$ cat src/rtl/matrix_result_tx_if.sv
// Element read port and ASCII byte stream of matrix_result_tx.
// master = the serialiser, slave = storage/UART side.
interface matrix_result_tx_if #(
  parameter int ADDR_W = 5
) ();
  logic              rd_req;
  logic [ADDR_W-1:0] rd_addr;
  logic              rd_valid;
  logic [7:0]        rd_data;
  logic [7:0]        tx_data;
  logic              tx_valid;
  logic              tx_ready;

  modport master (
    output rd_req, rd_addr, tx_data, tx_valid,
    input  rd_valid, rd_data, tx_ready
  );

  modport slave (
    input  rd_req, rd_addr, tx_data, tx_valid,
    output rd_valid, rd_data, tx_ready
  );
endinterface

$ cat src/rtl/matrix_result_tx.sv
// Prints a stored matrix row-major as ASCII decimal text (space between columns, CR LF per row).
// Define MATRIX_TX_SIGNED_EN to treat elements as two's complement and print a leading '-'.
module matrix_result_tx #(
  parameter int MAX_DIM = 5,
  parameter int ADDR_W  = 5
) (
  input  logic                clk,
  input  logic                rst_n,
  input  logic                start,
  input  logic [2:0]          dim_m,
  input  logic [2:0]          dim_n,
  matrix_result_tx_if.master  bus,
  output logic                busy,
  output logic                done,
  output logic                err
);

  typedef enum logic [3:0] {
    S_IDLE, S_CHECK, S_REQ, S_WAIT, S_CONV, S_EMIT, S_SEP, S_LF, S_DONE
  } state_t;

  localparam logic [3:0] MAX_D = 4'(MAX_DIM);

  state_t     state, state_nx;
  logic [2:0] m_q, n_q, r_q, c_q;
  logic [7:0] data_q;
  logic [7:0] dig_q [4];
  logic [2:0] cnt_q;
  logic [1:0] idx_q;
  logic       err_q;

  logic       hs, dims_bad, last_col, last_row, last_dig;
  logic       neg;
  logic [7:0] mag, hun, ten, uni;
  logic [7:0] cdig [4];
  logic [2:0] ccnt;

  assign hs       = bus.tx_valid && bus.tx_ready;
  assign dims_bad = (m_q == 3'd0) || (n_q == 3'd0) ||
                    ({1'b0, m_q} > MAX_D) || ({1'b0, n_q} > MAX_D);
  assign last_col = (c_q == n_q - 3'd1);
  assign last_row = (r_q + 3'd1 == m_q);
  assign last_dig = ({1'b0, idx_q} + 3'd1 == cnt_q);

  // Digit list is packed from index 0 so EMIT only walks idx up to cnt-1.
  always_comb begin
`ifdef MATRIX_TX_SIGNED_EN
    neg = data_q[7];
    mag = neg ? 8'(~data_q + 8'd1) : data_q;
`else
    neg = 1'b0;
    mag = data_q;
`endif
    hun  = mag / 8'd100;
    ten  = (mag / 8'd10) % 8'd10;
    uni  = mag % 8'd10;
    cdig = '{default: 8'h00};
    ccnt = '0;
    if (neg) begin
      cdig[ccnt[1:0]] = 8'h2D;
      ccnt = ccnt + 3'd1;
    end
    if (hun != 8'd0) begin
      cdig[ccnt[1:0]] = 8'h30 + hun;
      ccnt = ccnt + 3'd1;
    end
    if (hun != 8'd0 || ten != 8'd0) begin
      cdig[ccnt[1:0]] = 8'h30 + ten;
      ccnt = ccnt + 3'd1;
    end
    cdig[ccnt[1:0]] = 8'h30 + uni;
    ccnt = ccnt + 3'd1;
  end

  always_ff @(posedge clk or negedge rst_n) begin
    if (!rst_n) state <= S_IDLE;
    else        state <= state_nx;
  end

  always_comb begin
    state_nx     = state;
    bus.rd_req   = 1'b0;
    bus.rd_addr  = '0;
    bus.tx_valid = 1'b0;
    bus.tx_data  = '0;
    busy         = (state != S_IDLE) && (state != S_DONE);
    done         = 1'b0;
    err          = 1'b0;
    case (state)
      S_IDLE:  if (start) state_nx = S_CHECK;
      S_CHECK: state_nx = dims_bad ? S_DONE : S_REQ;
      S_REQ: begin
        bus.rd_req  = 1'b1;
        bus.rd_addr = ADDR_W'(r_q) * ADDR_W'(n_q) + ADDR_W'(c_q);
        state_nx    = S_WAIT;
      end
      S_WAIT:  if (bus.rd_valid) state_nx = S_CONV;
      S_CONV:  state_nx = S_EMIT;
      S_EMIT: begin
        bus.tx_valid = 1'b1;
        bus.tx_data  = dig_q[idx_q];
        if (hs && last_dig) state_nx = S_SEP;
      end
      S_SEP: begin
        bus.tx_valid = 1'b1;
        bus.tx_data  = last_col ? 8'h0D : 8'h20;
        if (hs) state_nx = last_col ? S_LF : S_REQ;
      end
      S_LF: begin
        bus.tx_valid = 1'b1;
        bus.tx_data  = 8'h0A;
        if (hs) state_nx = last_row ? S_DONE : S_REQ;
      end
      S_DONE: begin
        done     = 1'b1;
        err      = err_q;
        state_nx = S_IDLE;
      end
      default: state_nx = S_IDLE;
    endcase
  end

  always_ff @(posedge clk or negedge rst_n) begin
    if (!rst_n) begin
      m_q    <= '0;
      n_q    <= '0;
      r_q    <= '0;
      c_q    <= '0;
      data_q <= '0;
      dig_q  <= '{default: 8'h00};
      cnt_q  <= '0;
      idx_q  <= '0;
      err_q  <= 1'b0;
    end else begin
      case (state)
        S_IDLE: if (start) begin
          m_q   <= dim_m;
          n_q   <= dim_n;
          r_q   <= '0;
          c_q   <= '0;
          err_q <= 1'b0;
        end
        S_CHECK: err_q <= dims_bad;
        S_WAIT:  if (bus.rd_valid) data_q <= bus.rd_data;
        S_CONV: begin
          dig_q <= cdig;
          cnt_q <= ccnt;
          idx_q <= '0;
        end
        S_EMIT: if (hs) idx_q <= idx_q + 2'd1;
        S_SEP:  if (hs && !last_col) c_q <= c_q + 3'd1;
        S_LF: if (hs) begin
          c_q <= '0;
          r_q <= r_q + 3'd1;
        end
        default: ;
      endcase
    end
  end

endmodule

$ cat src/flat_wrapper.sv
// flat-port wrapper written by rule: the top's interface ports become plain ports
module matrix_result_tx_flat 
#(
  parameter int MAX_DIM = 5,
  parameter int ADDR_W  = 5
)
  (clk, rst_n, start, dim_m, dim_n, busy, done, err, bus_rd_req, bus_rd_addr, bus_tx_data, bus_tx_valid, bus_rd_valid, bus_rd_data, bus_tx_ready);
  matrix_result_tx_if #(.ADDR_W(ADDR_W)) bus_i ();
  input  logic clk;
  input  logic rst_n;
  input  logic start;
  input  logic [2:0] dim_m;
  input  logic [2:0] dim_n;
  output logic busy;
  output logic done;
  output logic err;
  output wire logic [$bits(bus_i.rd_req)-1:0] bus_rd_req;
  output wire logic [$bits(bus_i.rd_addr)-1:0] bus_rd_addr;
  output wire logic [$bits(bus_i.tx_data)-1:0] bus_tx_data;
  output wire logic [$bits(bus_i.tx_valid)-1:0] bus_tx_valid;
  input wire logic [$bits(bus_i.rd_valid)-1:0] bus_rd_valid;
  input wire logic [$bits(bus_i.rd_data)-1:0] bus_rd_data;
  input wire logic [$bits(bus_i.tx_ready)-1:0] bus_tx_ready;
  assign bus_rd_req = bus_i.rd_req;
  assign bus_rd_addr = bus_i.rd_addr;
  assign bus_tx_data = bus_i.tx_data;
  assign bus_tx_valid = bus_i.tx_valid;
  assign bus_i.rd_valid = bus_rd_valid;
  assign bus_i.rd_data = bus_rd_data;
  assign bus_i.tx_ready = bus_tx_ready;
  matrix_result_tx #(.MAX_DIM(MAX_DIM), .ADDR_W(ADDR_W)) u_core (.clk(clk), .rst_n(rst_n), .start(start), .dim_m(dim_m), .dim_n(dim_n), .bus(bus_i), .busy(busy), .done(done), .err(err));
endmodule
$ cat config.mk
export PLATFORM = asap7
export DESIGN_NAME = matrix_result_tx_flat
export DESIGN_NICKNAME = d
export VERILOG_FILES = /design/src/rtl/matrix_result_tx_if.sv /design/src/rtl/matrix_result_tx.sv /design/src/flat_wrapper.sv
export SDC_FILE = /design/constraint.sdc
export NUM_CORES = 1
export LEC_CHECK = 0
export ABC_AREA = 1
export BUFFER_PORTS_ARGS = -buffer_cell BUFx3_ASAP7_75t_R
export CORE_MARGIN = 1.5
export CORE_UTILIZATION = 30
export CORNER = TC
export CTS_BUF_LIST = BUFx4_ASAP7_75t_R BUFx8_ASAP7_75t_R
export DETAILED_ROUTE_END_ITERATION = 8
export PLACE_DENSITY = 0.58
export SLEW_MARGIN = 40
export SYNTH_ARGS = -nofsm -noshare
export SYNTH_HDL_FRONTEND = slang
export SYNTH_SLANG_ARGS = --single-unit
$ cat constraint.sdc
# times in ps, capacitances in fF
create_clock -name clk -period 590 [get_ports clk]
set_input_delay 59 -clock clk [delete_from_list [all_inputs] [get_ports clk]]
set_output_delay 59 -clock clk [all_outputs]
set_load 2 [all_outputs]
==> run metrics, run 1 <==
register bit total from synthesis between 40 and 50; number of vias in the routed layout around 3600; Max Fanout on Critical Path 8; pin count of the biggest net entering global routing 44; setup slack after layout approximately 38 ps; via-per-instance ratio ~6.2; Mapped Avg Cell Area between 0.1 and 0.15 sq um; part of the cycle the worst path needs 93.6%; vertical die dimension roughly 16 um; worst setup timing slack at the placement stage approximately 94 ps; slack of the worst reg-to-reg path between 80 and 90 ps; Slew Viols, Final 0; Slew HR between 50% and 60%; count of fill cells added during filler insertion 826; CTS tree done; post-CTS setup buffers 0; clock slew seen by the registers of the worst setup and hold paths 27 ps; kind of capture point of the worst setup path output port; final total negative setup slack 0 ps; RSZ-0062 raised after global routing no; floorplan die area around 260 sq um; proportion of register bits with asynchronous set or reset after synthesis 100%; routed length per instance 1.77 um; hold bufs inserted after CTS 0; total global routing overflow 0; via count of the first global-routing pass between 3000 and 4000; Hold Crit Class input pin to asynchronous set/reset pin; Horiz. Die Dim between 15 and 20 um; fraction of final layout cells sized beyond drive strength 1 approximately a quarter; Port Buf Inserts 34; Max Fclk 1810 MHz; count of maximum capacitance violations 0; cts repair resizes 0; Setup CP Type flop to output port; synthesis-to-finish area growth 12.7%; worst-skew pair later-pin latency about 60 ps; worst-case reg-to-reg path depth 15; number of failing hold endpoints at the final stage 0; minimum period implied by the final worst setup slack approximately 550 ps; io pins 37; number of H-tree levels 2; cell area after synthesis approximately 52 sq um; Starting Density 30.6%; post-DP HPWL about 810 um; final hold slack around 15 ps; Post-Route WL about 1000 um; row count 48; maximum clock insertion buffer count 2; Warnings, synthesis 1; iteration-0 DRC count of the detailed router between 100 and 150; result of the run complete, no violations; final setup fails 0; final RePlAce weighted congestion about 0.55; Total Nets Final about 500; sequential fraction of the synthesis area between 30% and 40%; number of buffers created by CTS 5; Antenna Cells 0; Main synth FF type DFFASRHQNx1; Slew @ Worst Pin roughly 150 ps; Arrival @ worst endpoint approximately 490 ps; DRC violations left 0; core outline area 171 sq um; first drt pass iteration count 4; post-route clock skew approximately 3.6 ps; clock root buffer master BUFx4; beginning of the worst register-to-register path u_core.data_q[5]$_DFFE_PN0P_; global-route wire length before repair around 1700 um; cells after synthesis 416; # placed instances around 570; destination of the worst register-to-register timing path u_core.cnt_q[0]$_DFFE_PN0P_; antenna violation net count after detailed routing 0; Netlist cell types 40; # clock sinks 43; Final Instance Count excl. Fillers around 580; data required time of the critical path 531 ps; category of the worst setup path launch point flop; combined global-route utilization of all metal layers under 10%
[layer usage]
layer  routed length (um)  GRT usage, %  part of all wire, %  vias to the layer above
M6                      0             0                    0                        2
M7                      0             0                    0                        -
M3                    489          9.29                   48                      129
M2                    445          11.6                   43                     2010
M4                     65          1.22                  6.3                       20
M5                     27          1.40                  2.6                        2
M1                      -             -                    -                     1435
[cell usage after synthesis (2+ instances only)]
cell type | number | area [sq um]
AO21x1 | 43 | 3.76
INVx1 | 55 | 2.41
NOR3x1 | 4 | 0.642
OA21x2 | 14 | 1.43
XNOR2x2 | 5 | 0.802
AO221x1 | 2 | 0.292
AO32x1 | 3 | 0.350
NAND3x1 | 4 | 0.642
XOR2x2 | 20 | 3.21
OA22x2 | 2 | 0.292
AND2x2 | 21 | 1.84
NOR2x1 | 36 | 3.15
AND3x1 | 29 | 2.54
AO22x1 | 4 | 0.525
BUFx12f | 2 | 0.525
AOI211x1 | 2 | 0.350
FAx1 | 3 | 0.612
NAND2x2 | 3 | 0.437
DFFASRHQNx1 | 43 | 16.3
OR3x1 | 5 | 0.437
NAND2x1 | 37 | 3.24
OA211x2 | 3 | 0.350
INVx2 | 7 | 0.408
AOI22x1 | 4 | 0.583
AND4x1 | 3 | 0.306
AOI21x1 | 20 | 2.33
BUFx2 | 14 | 1.02
OAI21x1 | 16 | 1.87
[final cells by class]
type / instances / area, sq um / share of cell area (%)
inverter: 64 / 3.05 / 5.17
tie: 45 / 1.97 / 3.34
clock buffer: 6 / 0.612 / 1.04
timing repair buffer: 34 / 2.97 / 5.05
multi-input combinational: 289 / 31.1 / 52.7
tap: 96 / 2.80 / 4.75
clock inverter: 2 / 0.146 / 0.248
sequential: 43 / 16.3 / 27.7
[layout by cell type (no fill, tap or decap), drive strengths merged, types with 3 or more instances in the layout]
cell	n
OA21	14
BUF	40
INV	66
OR3	5
XOR2	20
DFFASRHQN	43
OAI21	16
AOI21	20
AND2	22
AND3	30
OA211	3
AO32	3
NOR3	5
NAND3	5
TIEHI	43
NOR2	36
AO21	43
AOI22	4
FA	3
NAND2	40
XNOR2	5
AND4	3
AO22	4
[critical path, stage by stage (launching register included)]
cell and delay, ps:
DFFASRHQNx1 97, NOR2x1 27, XOR2x2 40, XOR2x2 29, FAx1 52, INVx1 20, FAx1 29, FAx1 32
XNOR2x2 45, NAND3x1 17, AND3x1 26, BUFx3 19
[logic make-up after synthesis]
group / after synthesis / synth area share [%]
flops: 43 / 31.2
simple gates: 147 / 27.1
compound gates: 114 / 23.5
buf+inv: 82 / 9.23
xor+xnor: 25 / 7.67
other cells: 2 / 0.167
fa+ha+maj: 3 / 1.17
[stage by stage]
stage | instance area (sq um) | util (%)
after floorplan | 54.2 | -
after global placement | 58.1 | 34.1
after detailed placement | 58.1 | 34.1
after CTS | 58.9 | 34.5
after global routing | 58.9 | 34.5
final | 58.9 | 34.5
[flip-flops by register name (all words and copies together) (netlist names)]
signal         count
u_core.c_q         3
u_core.cnt_q       2
u_core.data_q      8
u_core.dig_q      14
u_core.err_q       1
u_core.idx_q       2
u_core.m_q         3
u_core.n_q         3
u_core.r_q         3
u_core.state       4
[how the worst max path moves through the flow]
stage | from | end | slack [ps]
6_report | u_core.r_q[0]$_DFFE_PN0P_ | bus_rd_addr[4] | 38
5_1_grt | u_core.r_q[0]$_DFFE_PN0P_ | bus_rd_addr[4] | 16
4_1_cts | u_core.r_q[0]$_DFFE_PN0P_ | bus_rd_addr[4] | 32
3_5_place_dp | u_core.data_q[5]$_DFFE_PN0P_ | u_core.cnt_q[0]$_DFFE_PN0P_ | 94
3_3_place_gp | u_core.data_q[5]$_DFFE_PN0P_ | u_core.cnt_q[0]$_DFFE_PN0P_ | 104
2_1_floorplan | u_core.r_q[0]$_DFFE_PN0P_ | bus_rd_addr[4] | 145
Power of run 1 is not shown: default switching activity piles up to over one toggle a cycle in this logic, so the estimate is an artifact.
==> inputs of run 2 (changes only) <==
--- a/config.mk
+++ b/config.mk
@@ -12,7 +12,7 @@
 export CORNER = TC
 export CTS_BUF_LIST = BUFx4_ASAP7_75t_R BUFx8_ASAP7_75t_R
 export DETAILED_ROUTE_END_ITERATION = 8
-export PLACE_DENSITY = 0.58
+export PLACE_DENSITY = 0.55
 export SLEW_MARGIN = 40
 export SYNTH_ARGS = -nofsm -noshare
 export SYNTH_HDL_FRONTEND = slang
==> run 2 against run 1 <==
Flip-flop and latch count is the same. Global-route usage hardly changed. Wire length decreased by 1.1%.
==> run metrics, run 2 (synthesis results as in run 1) <==
result of the run complete, no violations (unchanged); total length of routed M4 wires 64 um (was 65 um); final setup fails 0 (unchanged); via-per-instance ratio 6.24 (was 6.21); data required time of the critical path 531 ps (about the same); post-DP HPWL 816 um (was 813 um); Max Fclk 1810 MHz (about the same); routed length per instance 1.75 um (was 1.77 um); global-route wire length before repair 1650 um (was 1670 um); final RePlAce weighted congestion 0.532 (was 0.546); hold bufs inserted after CTS 0 (unchanged); most frequent standard cell in the layout excluding fill and tap cells INVx1 (unchanged); first drt pass iteration count 3 (was 4); count of fill cells added during filler insertion 866 (was 826); antenna violation net count after detailed routing 0 (unchanged); fraction of final layout cells sized beyond drive strength 1 25.5% (unchanged); CP cell instances NOR2x1 > XOR2x2 > XOR2x2 > FAx1 > INVx1 > FAx1 > FAx1 > XNOR2x2 > NAND3x1 > AND3x1 > BUFx3 (unchanged); Antenna Cells 0 (unchanged); core outline area 171 sq um (unchanged); master of the slowest instance on the critical path DFFASRHQNx1 (unchanged); number of buffers created by CTS 5 (unchanged); maximum clock insertion buffer count 2 (unchanged); post-CTS setup buffers 0 (unchanged); iteration-0 DRC count of the detailed router 99 (was 145); floorplan die area 262 sq um (unchanged); number of vias in the routed layout 3614 (was 3598); synthesis-to-finish area growth 12.8% (was 12.7%); CP most frequent cell FAx1 (unchanged); slack of the worst reg-to-reg path 89 ps (about the same); clock root buffer master BUFx4 (unchanged); RSZ-0062 raised after global routing no (unchanged); worst-case reg-to-reg path depth 15 (unchanged); number of flip-flops in the largest register 14 (unchanged); dpl cell area 58.1 sq um (unchanged); Setup CP Type flop to output port (unchanged); combined global-route utilization of all metal layers 4.81% (was 4.83%); number of H-tree levels 2 (unchanged); part of the cycle the worst path needs 93.5% (was 93.6%); post-route clock skew 3.36 ps (was 3.62 ps); io pins 37 (unchanged); minimum period implied by the final worst setup slack 552 ps (about the same); Slew @ Worst Pin 133 ps (was 146 ps); Post-Route WL 1020 um (was 1030 um); # clock sinks 43 (unchanged); # placed instances 571 (unchanged); post-layout util 34.5% (about the same); commonest cells after routing, fill and taps aside 55 x INVx1, 43 x AO21x1, 43 x DFFASRHQNx1, 43 x TIEHIx1, 37 x NAND2x1 (unchanged); cts repair resizes 0 (unchanged); category of the worst setup path launch point flop (unchanged); CP peak stage delay 97 ps (about the same); worst-skew pair later-pin latency 58 ps (was 59 ps); Arrival @ worst endpoint 493 ps (about the same); count of maximum capacitance violations 0 (unchanged); row count 48 (unchanged); Hold Crit Class input pin to asynchronous set/reset pin (unchanged); Horiz. Die Dim 16.2 um (unchanged); Total Nets Final 504 (unchanged); M2 Routed Length 442 um (was 445 um); Final Instance Count excl. Fillers 579 (unchanged); Max Fanout on Critical Path 8 (unchanged); CTS tree done (unchanged); kind of capture point of the worst setup path output port (unchanged); Slew Viols, Final 0 (unchanged); register containing the most flip-flops in the final layout u_core.dig_q (unchanged); clock slew seen by the registers of the worst setup and hold paths 24 ps (was 27 ps); pin count of the biggest net entering global routing 44 (unchanged); biggest registers after layout u_core.dig_q (14), u_core.data_q (8), u_core.state (4) (unchanged); routed wl M3 480 um (was 489 um); vertical die dimension 16.2 um (unchanged); via count of the first global-routing pass 3406 (was 3412); final total negative setup slack 0 ps (unchanged); total global routing overflow 0 (unchanged); Starting Density 30.6% (unchanged); summed area of non-filler cells in the final layout 59.0 sq um (was 58.9 sq um); DRC violations left 0 (unchanged); number of failing hold endpoints at the final stage 0 (unchanged); Slew HR 58.4% (was 54.4%); Port Buf Inserts 34 (unchanged)
## run 2: final cells by class
type                       count  area, sq um  area share [%]
clock buffer                   6        0.685            1.16
clock inverter                 2        0.131           0.223
inverter                      64         3.05            5.17
multi-input combinational    289         31.1            52.7
sequential                    43         16.3            27.6
tap                           96         2.80            4.75
tie                           45         1.97            3.34
timing repair buffer          34         2.97            5.04
## run 2: final timing paths
path / endpoint / start
worst max-delay path: bus_rd_addr[4] / u_core.r_q[0]$_DFFE_PN0P_
worst min-delay path: u_core.r_q[2]$_DFFE_PN0P_ / rst_n
worst max register to register: u_core.cnt_q[0]$_DFFE_PN0P_ / u_core.data_q[5]$_DFFE_PN0P_
worst min register to register: u_core.dig_q[16]$_DFFE_PN0P_ / u_core.data_q[0]$_DFFE_PN0P_
max in group asynchronous: u_core.dig_q[25]$_DFFE_PN0P_ / rst_n
min in group clk: u_core.m_q[0]$_DFFE_PN0P_ / dim_m[0]
## run 2: per-stage QoR
stage,hold WS (ps),setup slack [ps]
CTS,16.2,35.2
global route,14.8,16.6
detailed placement,57.9,92.6
global placement,55.5,102
floorplan,37.8,145
finish,16.0,38.1
## run 2: metal layers
layer | global-route usage, % | up-vias | share of wire, %
M3 | 9.32 | 149 | 47
M1 | - | 1435 | -
M2 | 11.4 | 2006 | 44
M7 | 0 | - | 0
M6 | 0 | 0 | 0
M4 | 1.34 | 24 | 6.3
M5 | 1.29 | 0 | 2.8
## run 2: worst max-delay path, delay by kind of cell, from the launching register on
kind / cells / cell delay (ps)
xor+xnor: 3 / 113
simple gates: 3 / 70
fa+ha+maj: 3 / 113
buf+inv: 2 / 40
flops: 1 / 97
Power of run 2 is left out for the same reason.
